<file path="config.mk">
export PLATFORM = asap7
export DESIGN_NAME = bin2bcd_seq
export DESIGN_NICKNAME = d
export VERILOG_FILES = /design/src/rtl/bin2bcd_seq.sv
export SDC_FILE = /design/constraint.sdc
export NUM_CORES = 1
export LEC_CHECK = 0
export BUFFER_PORTS_ARGS = -buffer_cell BUFx2_ASAP7_75t_R
export CAP_MARGIN = 20
export CORE_ASPECT_RATIO = 1.25
export CORE_MARGIN = 1.2
export CORE_UTILIZATION = 62
export CORNER = TC
export CTS_CLUSTER_DIAMETER = 20
export DETAILED_ROUTE_END_ITERATION = 10
export PLACE_DENSITY = 0.85
export SETUP_SLACK_MARGIN = 30.0
export SLEW_MARGIN = 15
export SYNTH_ARGS = -nofsm -noshare
export SYNTH_HDL_FRONTEND = slang
export SYNTH_SLANG_ARGS = --single-unit
</file>
<file path="constraint.sdc">
# times in ps, capacitances in fF
create_clock -name clk -period 480 [get_ports clk]
set_clock_uncertainty 5 [all_clocks]
set_input_delay 0 -clock clk [delete_from_list [all_inputs] [get_ports clk]]
set_output_delay 0 -clock clk [all_outputs]
set_load 10 [all_outputs]
</file>
<file path="src/rtl/bin2bcd_seq.sv">
// Sequential binary-to-BCD converter (double dabble), one bit per cycle.
// Optional leading-zero blank outputs with `define BIN2BCD_BLANK_EN.
module bin2bcd_seq #(
    parameter int W = 14
) (
    input  logic         clk,
    input  logic         reset,
    input  logic         start,
    input  logic [W-1:0] bin,
    output logic         ready,
    output logic         done_tick,
    output logic [3:0]   bcd3,
    output logic [3:0]   bcd2,
    output logic [3:0]   bcd1,
    output logic [3:0]   bcd0,
    output logic         overflow
`ifdef BIN2BCD_BLANK_EN
    ,
    output logic [3:0]   blank
`endif
);

    localparam int CW = $clog2(W + 1);
    localparam logic [W-1:0] MAXV = W'(14'd9999);

    typedef enum logic [1:0] {
        IDLE,
        OP,
        DONE
    } state_t;

    state_t state, state_nxt;

    logic [W-1:0]  shift_reg, shift_nxt;
    logic [15:0]   bcd_acc, bcd_adj, bcd_nxt;
    logic [CW-1:0] cnt;
    logic          ovf, in_ovf, last_iter;

`ifdef BIN2BCD_BLANK_EN
    logic [3:0] blank_nxt;
`endif

    always_ff @(posedge clk or posedge reset) begin
        if (reset) state <= IDLE;
        else       state <= state_nxt;
    end

    always_comb begin
        state_nxt = state;
        unique case (state)
            IDLE:    if (start) state_nxt = OP;
            OP:      if (last_iter) state_nxt = DONE;
            DONE:    state_nxt = IDLE;
            default: state_nxt = IDLE;
        endcase
    end

    always_comb begin
        ready     = (state == IDLE);
        done_tick = (state == DONE);
    end

    // Add-3 correction on every nibble, then shift the whole chain left.
    always_comb begin
        for (int i = 0; i < 4; i++) begin
            if (bcd_acc[4*i +: 4] >= 4'd5)
                bcd_adj[4*i +: 4] = bcd_acc[4*i +: 4] + 4'd3;
            else
                bcd_adj[4*i +: 4] = bcd_acc[4*i +: 4];
        end
        {bcd_nxt, shift_nxt} = {bcd_adj, shift_reg} << 1;
        in_ovf    = 32'(bin) > 32'd9999;
        last_iter = (cnt == CW'(1));
    end

`ifdef BIN2BCD_BLANK_EN
    always_comb begin
        blank_nxt    = 4'b0000;
        blank_nxt[3] = (bcd_nxt[15:12] == 4'd0);
        blank_nxt[2] = blank_nxt[3] && (bcd_nxt[11:8] == 4'd0);
        blank_nxt[1] = blank_nxt[2] && (bcd_nxt[7:4] == 4'd0);
    end
`endif

    always_ff @(posedge clk or posedge reset) begin
        if (reset) begin
            shift_reg <= '0;
            bcd_acc   <= '0;
            cnt       <= '0;
            ovf       <= 1'b0;
            bcd3      <= 4'd0;
            bcd2      <= 4'd0;
            bcd1      <= 4'd0;
            bcd0      <= 4'd0;
            overflow  <= 1'b0;
`ifdef BIN2BCD_BLANK_EN
            blank     <= 4'b1110;
`endif
        end else begin
            unique case (state)
                IDLE: begin
                    if (start) begin
                        shift_reg <= in_ovf ? MAXV : bin;
                        ovf       <= in_ovf;
                        bcd_acc   <= '0;
                        cnt       <= CW'(W);
                    end
                end
                OP: begin
                    shift_reg <= shift_nxt;
                    bcd_acc   <= bcd_nxt;
                    cnt       <= cnt - CW'(1);
                    // Final shift lands directly in the output registers.
                    if (last_iter) begin
                        bcd3     <= bcd_nxt[15:12];
                        bcd2     <= bcd_nxt[11:8];
                        bcd1     <= bcd_nxt[7:4];
                        bcd0     <= bcd_nxt[3:0];
                        overflow <= ovf;
`ifdef BIN2BCD_BLANK_EN
                        blank    <= blank_nxt;
`endif
                    end
                end
                default: ;
            endcase
        end
    end

endmodule

</file>
Word-level counts from Yosys, hierarchy flattened
Cells that the tools add are included.

operators by class
  add/subtract/negate cells = 5
  muxes and demuxes = 14
  $lt $le $gt $ge = 5
  equal/unequal tests = 5
  reduce and logical (&&, ||, !) cells = 6

operators by type and width
  kind                                                                count
  one-hot mux 16 bit (2 select lines)                                 1
  two-way mux 14 bit                                                  2
  one-hot mux 14 bit (2 select lines)                                 1
  greater-or-equal comparator 4 x 3 -> 1 bit (second input constant)  4
  two-way mux 16 bit                                                  1
  two-way mux 4 bit                                                   4
  > comparator 14 bit (second input constant)                         1
  adder 4 x 2 -> 4 bit (second input constant)                        3
  one-hot mux 4 bit (2 select lines)                                  1
  AND reduction 2 bit                                                 4
  equality test 4 x 1 -> 1 bit (second input constant)                1
  two-way mux 2 bit                                                   2
  != test 2 bit (second input constant)                               2
  one-hot mux 2 bit (2 select lines)                                  1
  subtractor 4 x 1 -> 4 bit (second input constant)                   1
  adder 3 x 2 -> 3 bit (second input constant)                        1
  two-way mux 3 bit                                                   1
  equality test 2 x 1 -> 1 bit (second input constant)                1
  equality test 2 bit (second input constant)                         1
  zero test 2 bit                                                     1
  nonzero test 2 bit                                                  1

storage, ports and cells
  logic and storage cells = 45
  register bits = 54
  output and inout port bits = 19

Logic depth before layout (Yosys ltp)
Gate-level depths: netlist of the first run.

  word-level depth = 4
  mapped depth = 7
  mapped depth without buffers = 5

Least setup slack after synthesis of the first run
Ideal clock, no wire load.

  path type = register -> register
  start point = register cnt[1]
  end point = register bcd0[0]
  arrival time = 227.4 ps
  stages on the path, launching flop included = 7
  buffers on the path = 2
  slack = 227.6 ps
  required time = 455.0 ps
  library setup time = 20.0 ps
  cell sequence = DFFASRHQNx1 -> NAND2x1 -> OR5x2 -> INVx4 -> BUFx12f -> BUFx12f -> OA21x2

on the way
  longest elaborated chain between the ends = 2

RTL lines
  element                        RTL line  source
  from (decl)                    36        logic [CW-1:0] cnt;
  from (signal assigned)         106       cnt <= CW'(W);
  from (signal assigned)         112       cnt <= cnt - CW'(1);
  equality test 4 x 1 -> 1 bit   73        last_iter = (cnt == CW'(1));
  AND reduction 2 bit (no line)  -
  to (signal assigned)           118       bcd0 <= bcd_nxt[3:0];
  to (decl)                      15        output logic [3:0] bcd0,

Every way passes these cells.
A chain may end at the register's enable or synchronous reset.

Worst setup path in the final report of the first run
  start point = register state[0]
  end point = register shift_reg[7]

on the way
  longest elaborated chain between the ends = 3
  elaborated cells on any way between the ends = 6

RTL lines
  element                                                                 RTL line  source
  from (decl)                                                             32        state_t state, state_nxt;
  from (signal assigned)                                                  45        else state <= state_nxt;
  equality test 2 x 1 -> 1 bit / zero test 2 bit (equally long branches)  100       unique case (state)
  nonzero test 2 bit (no line) / != test 2 bit (equally long branches)    -
  AND reduction 2 bit (no line)                                           -
  to (signal assigned)                                                    103       shift_reg <= in_ovf ? MAXV : bin;
  to (signal assigned)                                                    110       shift_reg <= shift_nxt;
  to (decl)                                                               34        logic [W-1:0] shift_reg, shift_nxt;

Several ways; a longest one is shown, not always the timed one.

==> summary.md, run 1 <==
| Metric | Value |
|---|---|
| Tcrit/Tclk final | `0.6946` |
| Gr usage total | `0.08783` |
| Largest driver fanout on the critical path | `13` |
| Final #Nets | `about 420` |
| Hold Violations, Final | `15` |
| Peak VDD IR | `roughly 3.2 mV` |
| Fin. max-slew vios | `0` |
| Failing checks | `hold timing` |
| Min-Delay Path Class | `in2async` |
| Buffers on Ports | `35` |
| Seq/Total Area, Yosys | `0.4913` |
| Internal Power | `~410 uW` |
| First-pass GRT wire length | `approximately 1300 um` |
| Final WL | `802 um` |
| Post-synthesis register bit count | `between 50 and 60` |
| Reg-to-reg startpoint | `state[0]` |
| # rows | `33` |
| Remaining routing DRC violations | `0` |
| Final Core Density | `0.7811` |
| Core Region | `between 60 and 70 um^2` |
| Setup Fix Bufs, Post-CTS | `0` |
| Netlist cell types | `33` |
| RR Endpoint | `shift_reg[7]` |
| Clock Tree Root | `BUFx2` |
| Sequential share of power | `0.366` |
| Final Critical Period | `~330 ps` |
| Clk network pwr share | `0.078` |
| Diodes inserted | `0` |
| Vias per std cell | `6.537` |
| Slew HR | `0.2812` |
| Max-cap violations | `0` |
| Status | `finished with violations` |
| RSZ-0062 raised after global routing | `false` |
| Most common cell after layout, fill and taps aside | `BUFx2` |
| Non-Filler Instances | `473` |
| Leak | `0.03256 uW` |
| Drt wl/cell | `roughly 1.7 um` |
| Slew @ Worst Pin | `230.0 ps` |
| Kind of critical path | `reg2reg` |
| Share of layout cells above drive strength 1 | `0.3563` |
| Flop-to-flop setup slack | `147 ps` |
| Final setup violation count | `0` |
| Setup_tns | `0 ps` |
| Placer congestion estimate | `0.5264` |
| Max Freq | `2999 MHz` |
| Hold WS | `-6.915 ps` |
| Pwr dens | `14680 mW/mm^2` |
| IO Pins | `36` |
| Post-Syn Area | `41.67 um^2` |
| Area Overhead vs Synth | `21.76%` |
| Largest net degree at the start of global routing | `55` |
| R2R depth | `7` |
| Max reg flops | `16` |
| Required @ worst endpoint | `520 ps` |
| Final ANT Viol Nets | `0` |
| Reg clk slew, reported paths | `roughly 53 ps` |
| DP HPWL | `approximately 540 um` |
| GRT overflow | `0` |
| Clock buffer count from CTS | `5` |
| Initial DRT Pass Iterations | `4` |
| Critical path capture point | `shift_reg[7]` |
| Commonest non-fill, non-tap cells in the layout | `80 x BUFx2, 54 x DFFASRHQNx1, 54 x TIEHIx1` |
| TritonCTS Sinks | `54` |
| Final total power | `744.9 uW` |
| CTS tree | `built` |
| Post-Syn Area per Cell | `0.1478 um^2` |
| H-tree levels | `2` |
| Post-CTS sizing | `0` |
| Clock Latency Late Sink | `61 ps` |
| DR vias | `3092` |
| Post-Synthesis Cells | `roughly 280` |
| Placed cells | `425` |
| Switching share of power | `0.4487` |
| Drt initial violations | `100` |
| CP arrival | `~370 ps` |
| Setup crit start | `state[0]` |
| Max Root-Sink Buffers | `2` |
| Starting Density | `0.6415` |
| Yosys warnings | `1` |
| Die height | `between 10 and 15 um` |
| Vias in the first global route | `around 2.9k` |
| Startpoint types | `flop` |
| Die W | `9.732 um` |
| NetSw | `334.2 uW` |
| Cts hold-fix bufs | `39` |
| CP endpoint kind | `flop` |
| Logic gate share of total power | `0.556` |
| FILL cells | `~320` |
| Die Area | `112.6 um^2` |
==> layer usage <==
metal,vias up,global-route usage,routed length (um)
M1,1162,-,-
M2,1710,0.1928,269
M3,203,0.1933,436
M4,17,0.02183,82
M5,0,0.01688,13
M6,0,0,0
M7,-,0,0
==> worst max-delay path, stage by stage (launching register included) <==
cell and delay, ps:
DFFASRHQNx1 65, BUFx3 35, INVx1 50, NAND2x1 55, BUFx3 49, OAI22x1 18, AO21x1 20, BUFx2 18
==> power groups by stage <==
stage               registers [uW]  logic, uW  clock network [uW]
finish                         273        414                57.8
global route                   278        431                60.7
CTS                            272        412                57.1
detailed placement             278        396                   0
global placement               276        391                   0
floorplan                      268        353                   0
==> how the worst min path moves through the flow <==
stage               cells after the start            to
floorplan                               1  shift_reg[6]
global placement                        2  shift_reg[7]
detailed placement                      2  shift_reg[6]
CTS                                     4        cnt[2]
global route                            5  shift_reg[9]
finish                                  3       bcd0[3]
==> cell type report <==
| cell class | instances | area, um^2 | area share |
|---|---|---|---|
| clock buffers | 5 | 0.3645 | 0.007184 |
| clock inverters | 3 | 0.2479 | 0.004885 |
| inverters | 47 | 2.129 | 0.04195 |
| multi-input cells | 166 | 17.51 | 0.3451 |
| flip-flops and latches | 54 | 20.47 | 0.4034 |
| well taps | 66 | 1.925 | 0.03793 |
| tie cells | 54 | 2.362 | 0.04655 |
| repair buffers | 78 | 5.730 | 0.1129 |
==> through the flow <==
stage | worst slack (ps) | cell area (um^2) | hold slack, ps
finish | 146.6 | 50.74 | -6.915
global route | 135.5 | 50.74 | 1.264
CTS | 149.7 | 50.67 | 0.08223
detailed placement | 166.9 | 47.21 | 21.58
global placement | 170.5 | 47.21 | 20.79
floorplan | 227.6 | 43.99 | 2.898
==> Yosys cell counts <==
master,n,area share
OR5x2,1,0.0031
OAI22x1,14,0.049
TIEHIx1,1,0.0010
NAND2x1,14,0.029
XOR2x2,1,0.0038
XNOR2x2,2,0.0077
AOI21x1,10,0.028
NOR2x1,5,0.010
INVx2,1,0.0014
OAI21x1,7,0.020
AO21x2,2,0.0049
BUFx6f,1,0.0035
BUFx3,1,0.0021
OA21x2,16,0.039
INVx1,45,0.047
AND4x1,4,0.0098
OR2x2,2,0.0042
OR4x1,3,0.0073
BUFx12f,2,0.013
NAND3x1,1,0.0038
BUFx2,9,0.016
AO221x1,1,0.0035
OA211x2,7,0.020
DFFASRHQNx1,54,0.49
INVx4,1,0.0021
NOR3x1,1,0.0038
AO222x2,4,0.017
BUFx4f,1,0.0028
AO21x1,30,0.063
AND3x1,3,0.0063
OR3x1,7,0.015
AND2x2,21,0.044
AO32x1,10,0.028
==> logic make-up (layout without fill, tap and decap cells) <==
kind of cell              Yosys count  in the layout  synth area share
AOI/OAI and AO/OA                 101            101            0.2715
and+or+nand+nor                    62             62            0.1372
buffers and inverters              61            133           0.08747
DFF                                54             54            0.4913
xor gates and xnor gates            3              3           0.01155
other                               1             54          0.001050
Power figures use the tool's default switching activity.
==> run 2: changes to the inputs <==
--- a/config.mk
+++ b/config.mk
@@ -5,15 +5,16 @@
 export SDC_FILE = /design/constraint.sdc
 export NUM_CORES = 1
 export LEC_CHECK = 0
+export ABC_AREA = 1
 export BUFFER_PORTS_ARGS = -buffer_cell BUFx2_ASAP7_75t_R
 export CAP_MARGIN = 20
 export CORE_ASPECT_RATIO = 1.25
 export CORE_MARGIN = 1.2
-export CORE_UTILIZATION = 62
+export CORE_UTILIZATION = 59
 export CORNER = TC
 export CTS_CLUSTER_DIAMETER = 20
 export DETAILED_ROUTE_END_ITERATION = 10
-export PLACE_DENSITY = 0.85
+export PLACE_DENSITY = 0.82
 export SETUP_SLACK_MARGIN = 30.0
 export SLEW_MARGIN = 15
 export SYNTH_ARGS = -nofsm -noshare
==> constraint.sdc (replaced) <==
# times in ps, capacitances in fF
create_clock -name clk -period 320 [get_ports clk]
set_clock_uncertainty 5 [all_clocks]
set_input_delay 0 -clock clk [delete_from_list [all_inputs] [get_ports clk]]
set_output_delay 0 -clock clk [all_outputs]
set_load 10 [all_outputs]
==> run 2 against run 1 <==
The flow still finishes with violations (hold timing). Cell count is 11% higher. Largest power group unchanged. Worst setup slack worse by 100 ps. Register-to-register slack worse by 100 ps.
==> summary.md, run 2 <==
| Metric | Value |
|---|---|
| Cell taking the most area after synthesis | `DFFASRHQNx1 (unchanged)` |
| Clock Latency Late Sink | `59 ps (was 61 ps)` |
| Yosys warnings | `1 (unchanged)` |
| Vias in the first global route | `3117 (was 2853)` |
| Hold WS | `-1.798 ps (was -6.915 ps)` |
| Post-Syn Area | `44.00 um^2 (was 41.67 um^2)` |
| Hold Violations, Final | `8 (was 15)` |
| # rows | `35 (was 33)` |
| Failing checks | `hold timing (unchanged)` |
| Final Critical Period | `273.4 ps (was 333.4 ps)` |
| Max-cap violations | `0 (unchanged)` |
| Post-Layout Inst Area | `55.20 um^2 (was 50.74 um^2)` |
| Initial DRT Pass Iterations | `3 (was 4)` |
| Setup Fix Bufs, Post-CTS | `0 (unchanged)` |
| Clock buffer count from CTS | `5 (unchanged)` |
| Final #Nets | `471 (was 423)` |
| Top-count cell post-synth | `INVx1 (was DFFASRHQNx1)` |
| Placed Area | `50.80 um^2 (was 47.21 um^2)` |
| Area Overhead vs Synth | `25.45% (was 21.76%)` |
| Clock Tree Root | `BUFx2 (unchanged)` |
| IO Pins | `36 (unchanged)` |
| Async SR Flop Fraction | `1.000 (unchanged)` |
| Synth Flop Type | `DFFASRHQNx1 (unchanged)` |
| Post-Syn Area per Cell | `0.1419 um^2 (was 0.1478 um^2)` |
| Seq/Total Area, Yosys | `0.4652 (was 0.4913)` |
| Slew @ Worst Pin | `246.5 ps (was 230.0 ps)` |
| Largest driver fanout on the critical path | `12 (was 13)` |
| CTS tree | `built (unchanged)` |
| Max reg flops | `16 (unchanged)` |
| PnR worst setup slack | `46.64 ps (was 146.6 ps)` |
| Diodes inserted | `0 (unchanged)` |
| Cts hold-fix bufs | `52 (was 39)` |
| DR vias | `3115 (was 3092)` |
| FILL cells | `376 (was 316)` |
| Buffers on Ports | `35 (unchanged)` |
| Fin. max-slew vios | `0 (unchanged)` |
| Core Region | `72.46 um^2 (was 64.95 um^2)` |
| Startpoint types | `flop (unchanged)` |
| Post-Synthesis Cells | `310 (was 282)` |
| GRT overflow | `0 (unchanged)` |
| DP HPWL | `568 um (was 536.8 um)` |
| Post-synthesis register bit count | `54 (unchanged)` |
| Leak | `0.03668 uW (was 0.03256 uW)` |
| Remaining routing DRC violations | `0 (unchanged)` |
| Setup_tns | `0 ps (unchanged)` |
| Placer congestion estimate | `0.5554 (was 0.5264)` |
| Tcrit/Tclk final | `0.8543 (was 0.6946)` |
| CP arrival | `312 ps (was 374 ps)` |
| Status | `finished with violations (unchanged)` |
| Gr usage total | `0.08572 (was 0.08783)` |
| Drt initial violations | `55 (was 100)` |
| Die Area | `122.0 um^2 (was 112.6 um^2)` |
| RSZ-0062 raised after global routing | `false (unchanged)` |
| Largest cells by area after synthesis | `DFFASRHQNx1 47%, OAI21x1 11%, NAND2x1 8.9% (was DFFASRHQNx1 49%, AO21x1 6.3%, OAI22x1 4.9%)` |
| Reg clk slew, reported paths | `48 ps (was 53 ps)` |
| Commonest non-fill, non-tap cells in the layout | `92 x BUFx2, 54 x INVx1, 54 x DFFASRHQNx1, 54 x TIEHIx1, 45 x NAND2x1 (was 80 x BUFx2, 54 x DFFASRHQNx1, 54 x TIEHIx1)` |
| Netlist cell types | `27 (was 33)` |
| Area share of the largest cell type after synthesis | `0.4652 (was 0.4913)` |
| Die W | `10.12 um (was 9.732 um)` |
| Starting Density | `0.6072 (was 0.6415)` |
| Placed cells | `465 (was 425)` |
| Post-CTS sizing | `0 (unchanged)` |
| Dpl ws | `61.82 ps (was 166.9 ps)` |
| Share of layout cells above drive strength 1 | `0.3216 (was 0.3563)` |
| Peak VDD IR | `7.618 mV (was 3.225 mV)` |
| Final ANT Viol Nets | `0 (unchanged)` |
| Largest net degree at the start of global routing | `55 (unchanged)` |
| Max Freq | `3658 MHz (was 2999 MHz)` |
| First-pass GRT wire length | `1395 um (was 1339 um)` |
| Final WL | `818 um (was 802 um)` |
| Slew HR | `0.2297 (was 0.2812)` |
| Final setup violation count | `0 (unchanged)` |
| Most common cell after layout, fill and taps aside | `BUFx2 (unchanged)` |
| CP endpoint kind | `flop (unchanged)` |
| Min-Delay Path Class | `in2async (unchanged)` |
| Kind of critical path | `reg2reg (unchanged)` |
| Vias per std cell | `5.945 (was 6.537)` |
| Drt wl/cell | `1.561 um (was 1.696 um)` |
| Post-synth top cells | `55 x INVx1, 54 x DFFASRHQNx1, 45 x NAND2x1, 42 x OAI21x1, 16 x AO21x1 (was 54 x DFFASRHQNx1, 45 x INVx1, 30 x AO21x1, 21 x AND2x2, 16 x OA21x2)` |
| Required @ worst endpoint | `359 ps (was 520 ps)` |
| Pwr dens | `22810 mW/mm^2 (was 14680 mW/mm^2)` |
| Die height | `12.06 um (was 11.57 um)` |
| TritonCTS Sinks | `54 (unchanged)` |
| H-tree levels | `2 (unchanged)` |
| Non-Filler Instances | `524 (was 473)` |
| Max Root-Sink Buffers | `2 (unchanged)` |
-- run 2: critical path: stages (launching register included) --
cell and delay [ps]:
DFFASRHQNx1 68, BUFx3 33, AND3x1 45, INVx1 41, OA21x2 32, OAI21x1 13, BUFx2 19
-- run 2: routing by layer --
layer | GRT usage | wire length [um] | vias up
M4 | 0.01763 | 60 | 21
M5 | 0.02009 | 19 | 0
M3 | 0.1947 | 457 | 136
M6 | 0 | 0 | 0
M7 | 0 | 0 | -
M1 | - | - | 1215
M2 | 0.1797 | 279 | 1743
-- run 2: worst paths after layout --
| path | startpoint | end | slack, ps | depth (start not counted) |
|---|---|---|---|---|
| worst max-delay path | state[1] | shift_reg[1] | 47 | 6 |
| worst min-delay path | reset | bcd_acc[8] | -2 | 3 |
| worst min register to register | ovf | overflow | 48 | 1 |
| worst max register to register | state[1] | shift_reg[1] | 47 | 6 |
| max in group asynchronous | reset | bcd3[2] | 252 | 3 |
| min in group clk | bin[9] | shift_reg[9] | 4 | 6 |
-- run 2: area by class of cell --
class	count	area, um^2	share of cell area
clock buffer	6	0.5395	0.009773
clock inverter	1	0.07290	0.001321
inverter	56	2.479	0.04490
multi-input combinational	187	20.05	0.3632
sequential	54	20.47	0.3708
tap	70	2.041	0.03698
tie	54	2.362	0.04279
timing repair buffer	96	7.188	0.1302
-- run 2: stage by stage --
| stage | power [uW] | util |
|---|---|---|
| floorplan | 1038 | - |
| detailed placement | 1138 | 0.7010 |
| global placement | 1128 | 0.7010 |
| global route | 1306 | 0.7618 |
| CTS | 1258 | 0.7618 |
| finish | 1259 | 0.7618 |
-- run 2: kinds of logic (layout without fill, tap and decap cells) --
family,after synthesis,count (layout),synth area share
flip-flops,54,54,0.4652
other,1,54,0.0009940
AND/OR/NAND/NOR,80,80,0.1650
buffers and inverters,68,159,0.07820
AO/OA/AOI/OAI,96,96,0.2505
XOR/XNOR,11,11,0.04009
-- run 2: power breakdown --
part | leakage (uW) | switching [uW] | internal, uW | total (uW)
registers | 0.00899 | 67.8 | 321 | 389
clock network | 0.000657 | 60.9 | 27.9 | 88.8
logic | 0.0270 | 471 | 311 | 782
total | 0.0367 | 600 | 660 | 1260
==> run 3: changes to the inputs <==
--- a/config.mk
+++ b/config.mk
@@ -15,6 +15,7 @@
 export CTS_CLUSTER_DIAMETER = 20
 export DETAILED_ROUTE_END_ITERATION = 10
 export PLACE_DENSITY = 0.82
+export REMOVE_ABC_BUFFERS = 1
 export SETUP_SLACK_MARGIN = 30.0
 export SLEW_MARGIN = 15
 export SYNTH_ARGS = -nofsm -noshare
==> run 3 against run 2 <==
The run now ends clean. Sequential cell count stayed put. Non-clock buffer count increased by 4. Critical endpoint is now shift_reg[7]. Cell count up 0.95%. First-iteration DRC count rose by 13%. Critical path depth unchanged. Worst setup slack got worse by 0.70 ps. Power is 1.3% higher. Clock power up 15%. Sequential share of layout area down 0.32 points. Die area is the same.
==> summary.md, run 3 (synthesized netlist as in run 2, its figures left out) <==
| Metric | Value |
|---|---|
| Largest driver fanout on the critical path | `15 (was 12)` |
| Vias in the first global route | `3106 (was 3117)` |
| Remaining routing DRC violations | `0 (unchanged)` |
| CP endpoint kind | `flop (unchanged)` |
| Placed cells | `464 (was 465)` |
| CTS tree | `built (unchanged)` |
| Drt wl/cell | `1.612 um (was 1.561 um)` |
| Drt initial violations | `62 (was 55)` |
| Vias per std cell | `6.060 (was 5.945)` |
| Max reg flops | `16 (unchanged)` |
| M4 wire len | `78 um (was 60 um)` |
| GRT overflow | `0 (unchanged)` |
| Peak VDD IR | `6.113 mV (was 7.618 mV)` |
| Non-Filler Instances | `529 (was 524)` |
| Startpoint types | `flop (unchanged)` |
| Core Region | `72.46 um^2 (unchanged)` |
| Post-Layout Inst Area | `55.68 um^2 (was 55.20 um^2)` |
| RSZ-0062 raised after global routing | `false (unchanged)` |
| Max Freq | `3649 MHz (was 3658 MHz)` |
| Clock Latency Late Sink | `59 ps (about the same)` |
| Commonest non-fill, non-tap cells in the layout | `98 x BUFx2, 54 x INVx1, 54 x DFFASRHQNx1, 54 x TIEHIx1, 45 x NAND2x1 (was 92 x BUFx2, 54 x INVx1, 54 x DFFASRHQNx1, 54 x TIEHIx1, 45 x NAND2x1)` |
| Gr usage total | `0.08923 (was 0.08572)` |
| First-pass GRT wire length | `1403 um (was 1395 um)` |
| Area Overhead vs Synth | `26.54% (was 25.45%)` |
| Pwr dens | `22920 mW/mm^2 (was 22810 mW/mm^2)` |
| Required @ worst endpoint | `360 ps (was 359 ps)` |
| Min-Delay Path Class | `in2reg (was in2async)` |
| Setup Fix Bufs, Post-CTS | `0 (unchanged)` |
| Final Critical Period | `274.1 ps (was 273.4 ps)` |
| Status | `finished clean (was finished with violations)` |
| M3 wire len | `468 um (was 457 um)` |
| Buffers on Ports | `35 (unchanged)` |
| Largest net degree at the start of global routing | `55 (unchanged)` |
| Critical Path Slowest Stage Cell | `DFFASRHQNx1 (unchanged)` |
| Highest metal used | `M5 (unchanged)` |
| Worst stage delay on the critical path | `79 ps (was 68 ps)` |
| WL M2 | `276 um (was 279 um)` |
| Tcrit/Tclk final | `0.8564 (was 0.8543)` |
| Slew HR | `0.2706 (was 0.2297)` |
| Die W | `10.12 um (unchanged)` |
| Initial DRT Pass Iterations | `4 (was 3)` |
| Most common cell after layout, fill and taps aside | `BUFx2 (unchanged)` |
| Share of layout cells above drive strength 1 | `0.3290 (was 0.3216)` |
| Reg clk slew, reported paths | `48 ps (about the same)` |
| Final ANT Viol Nets | `0 (unchanged)` |
| IO Pins | `36 (unchanged)` |
| H-tree levels | `2 (unchanged)` |
| Kind of critical path | `reg2reg (unchanged)` |
| Max Root-Sink Buffers | `2 (unchanged)` |
| Placed Area | `50.71 um^2 (was 50.80 um^2)` |
| Diodes inserted | `0 (unchanged)` |
| # rows | `35 (unchanged)` |
| CP cell instances | `NOR2x1, INVx1, BUFx3, OA22x2, OAI21x1, BUFx2 (was BUFx3, AND3x1, INVx1, OA21x2, OAI21x1, BUFx2)` |
| Clock Tree Root | `BUFx2 (unchanged)` |
| Placer congestion estimate | `0.5365 (was 0.5554)` |
| Slew @ Worst Pin | `233.4 ps (was 246.5 ps)` |
| Leak | `0.03737 uW (was 0.03668 uW)` |
| Fin. max-slew vios | `0 (unchanged)` |
| Final WL | `853 um (was 818 um)` |
| DR vias | `3206 (was 3115)` |
| Final setup violation count | `0 (unchanged)` |
| Clock buffer count from CTS | `5 (unchanged)` |
| Die height | `12.06 um (unchanged)` |
| TritonCTS Sinks | `54 (unchanged)` |
| CP arrival | `314 ps (was 312 ps)` |
| Starting Density | `0.6072 (unchanged)` |
| DP HPWL | `556.9 um (was 568 um)` |
| FILL cells | `364 (was 376)` |
| Hold Violations, Final | `0 (was 8)` |
| Hold WS | `2.387 ps (was -1.798 ps)` |
| Die Area | `122.0 um^2 (unchanged)` |
| Max-cap violations | `0 (unchanged)` |
| Final #Nets | `475 (was 471)` |
[run 3: worst max-delay path: cells and delay by family, from the launching register on]
family | cells | cell delay [ps]
AND/OR/NAND/NOR | 1 | 45
buffers and inverters | 3 | 84
flip-flops | 1 | 79
AO/OA/AOI/OAI | 2 | 47
[run 3: power breakdown]
part	total (uW)	switching, uW	internal (uW)	leakage (uW)
logic	784	469	314	0.0274
registers	390	68.9	321	0.00899
clock network	102	59.9	42.6	0.000955
total	1280	598	678	0.0374
[run 3: cell type report]
cell class	count	area, um^2	share of cell area
clock buffers	8	0.8165	0.01466
inverters	56	2.479	0.04451
multi-input cells	187	20.05	0.3600
flip-flops and latches	54	20.47	0.3676
well taps	70	2.041	0.03666
tie cells	54	2.362	0.04242
repair buffers	100	7.465	0.1341
[run 3: layer usage]
metal  vias to the layer above  global-route usage
M4                          27             0.02102
M7                           -                   0
M1                        1224                   -
M3                         197              0.2009
M6                           0                   0
M5                           0             0.03113
M2                        1758              0.1776
[run 3: through the flow]
| step | power [uW] | util | setup TNS, ps | setup slack, ps |
|---|---|---|---|---|
| final | 1276 | 0.7684 | 0 | 45.94 |
| after CTS | 1272 | 0.7684 | 0 | 48.24 |
| after detailed placement | 1132 | 0.6998 | 0 | 61.45 |
| after floorplan | 1023 | - | -990.2 | -57.84 |
| after global placement | 1123 | 0.6998 | 0 | 62.89 |
| after global routing | 1321 | 0.7684 | 0 | 31.96 |
[run 3: path summary, 6_finish.rpt]
| check | from | endpoint | slack [ps] | depth (start not counted) |
|---|---|---|---|---|
| min reg2reg | bcd0[0] | bcd0[0] | 50 | 1 |
| min in group asynchronous | reset | bcd3[3] | 3 | 3 |
| max reg2reg | state[0] | shift_reg[7] | 46 | 6 |
| max in group asynchronous | reset | bcd_acc[2] | 254 | 3 |
| max | state[0] | shift_reg[7] | 46 | 6 |
| min | bin[10] | shift_reg[10] | 2 | 6 |
[run 3: repair_timing]
item	in CTS	in global routing
resized for setup	0	0
setup endpoints to repair	0	0
hold buffers	57	0
hold endpoints to repair	78	0
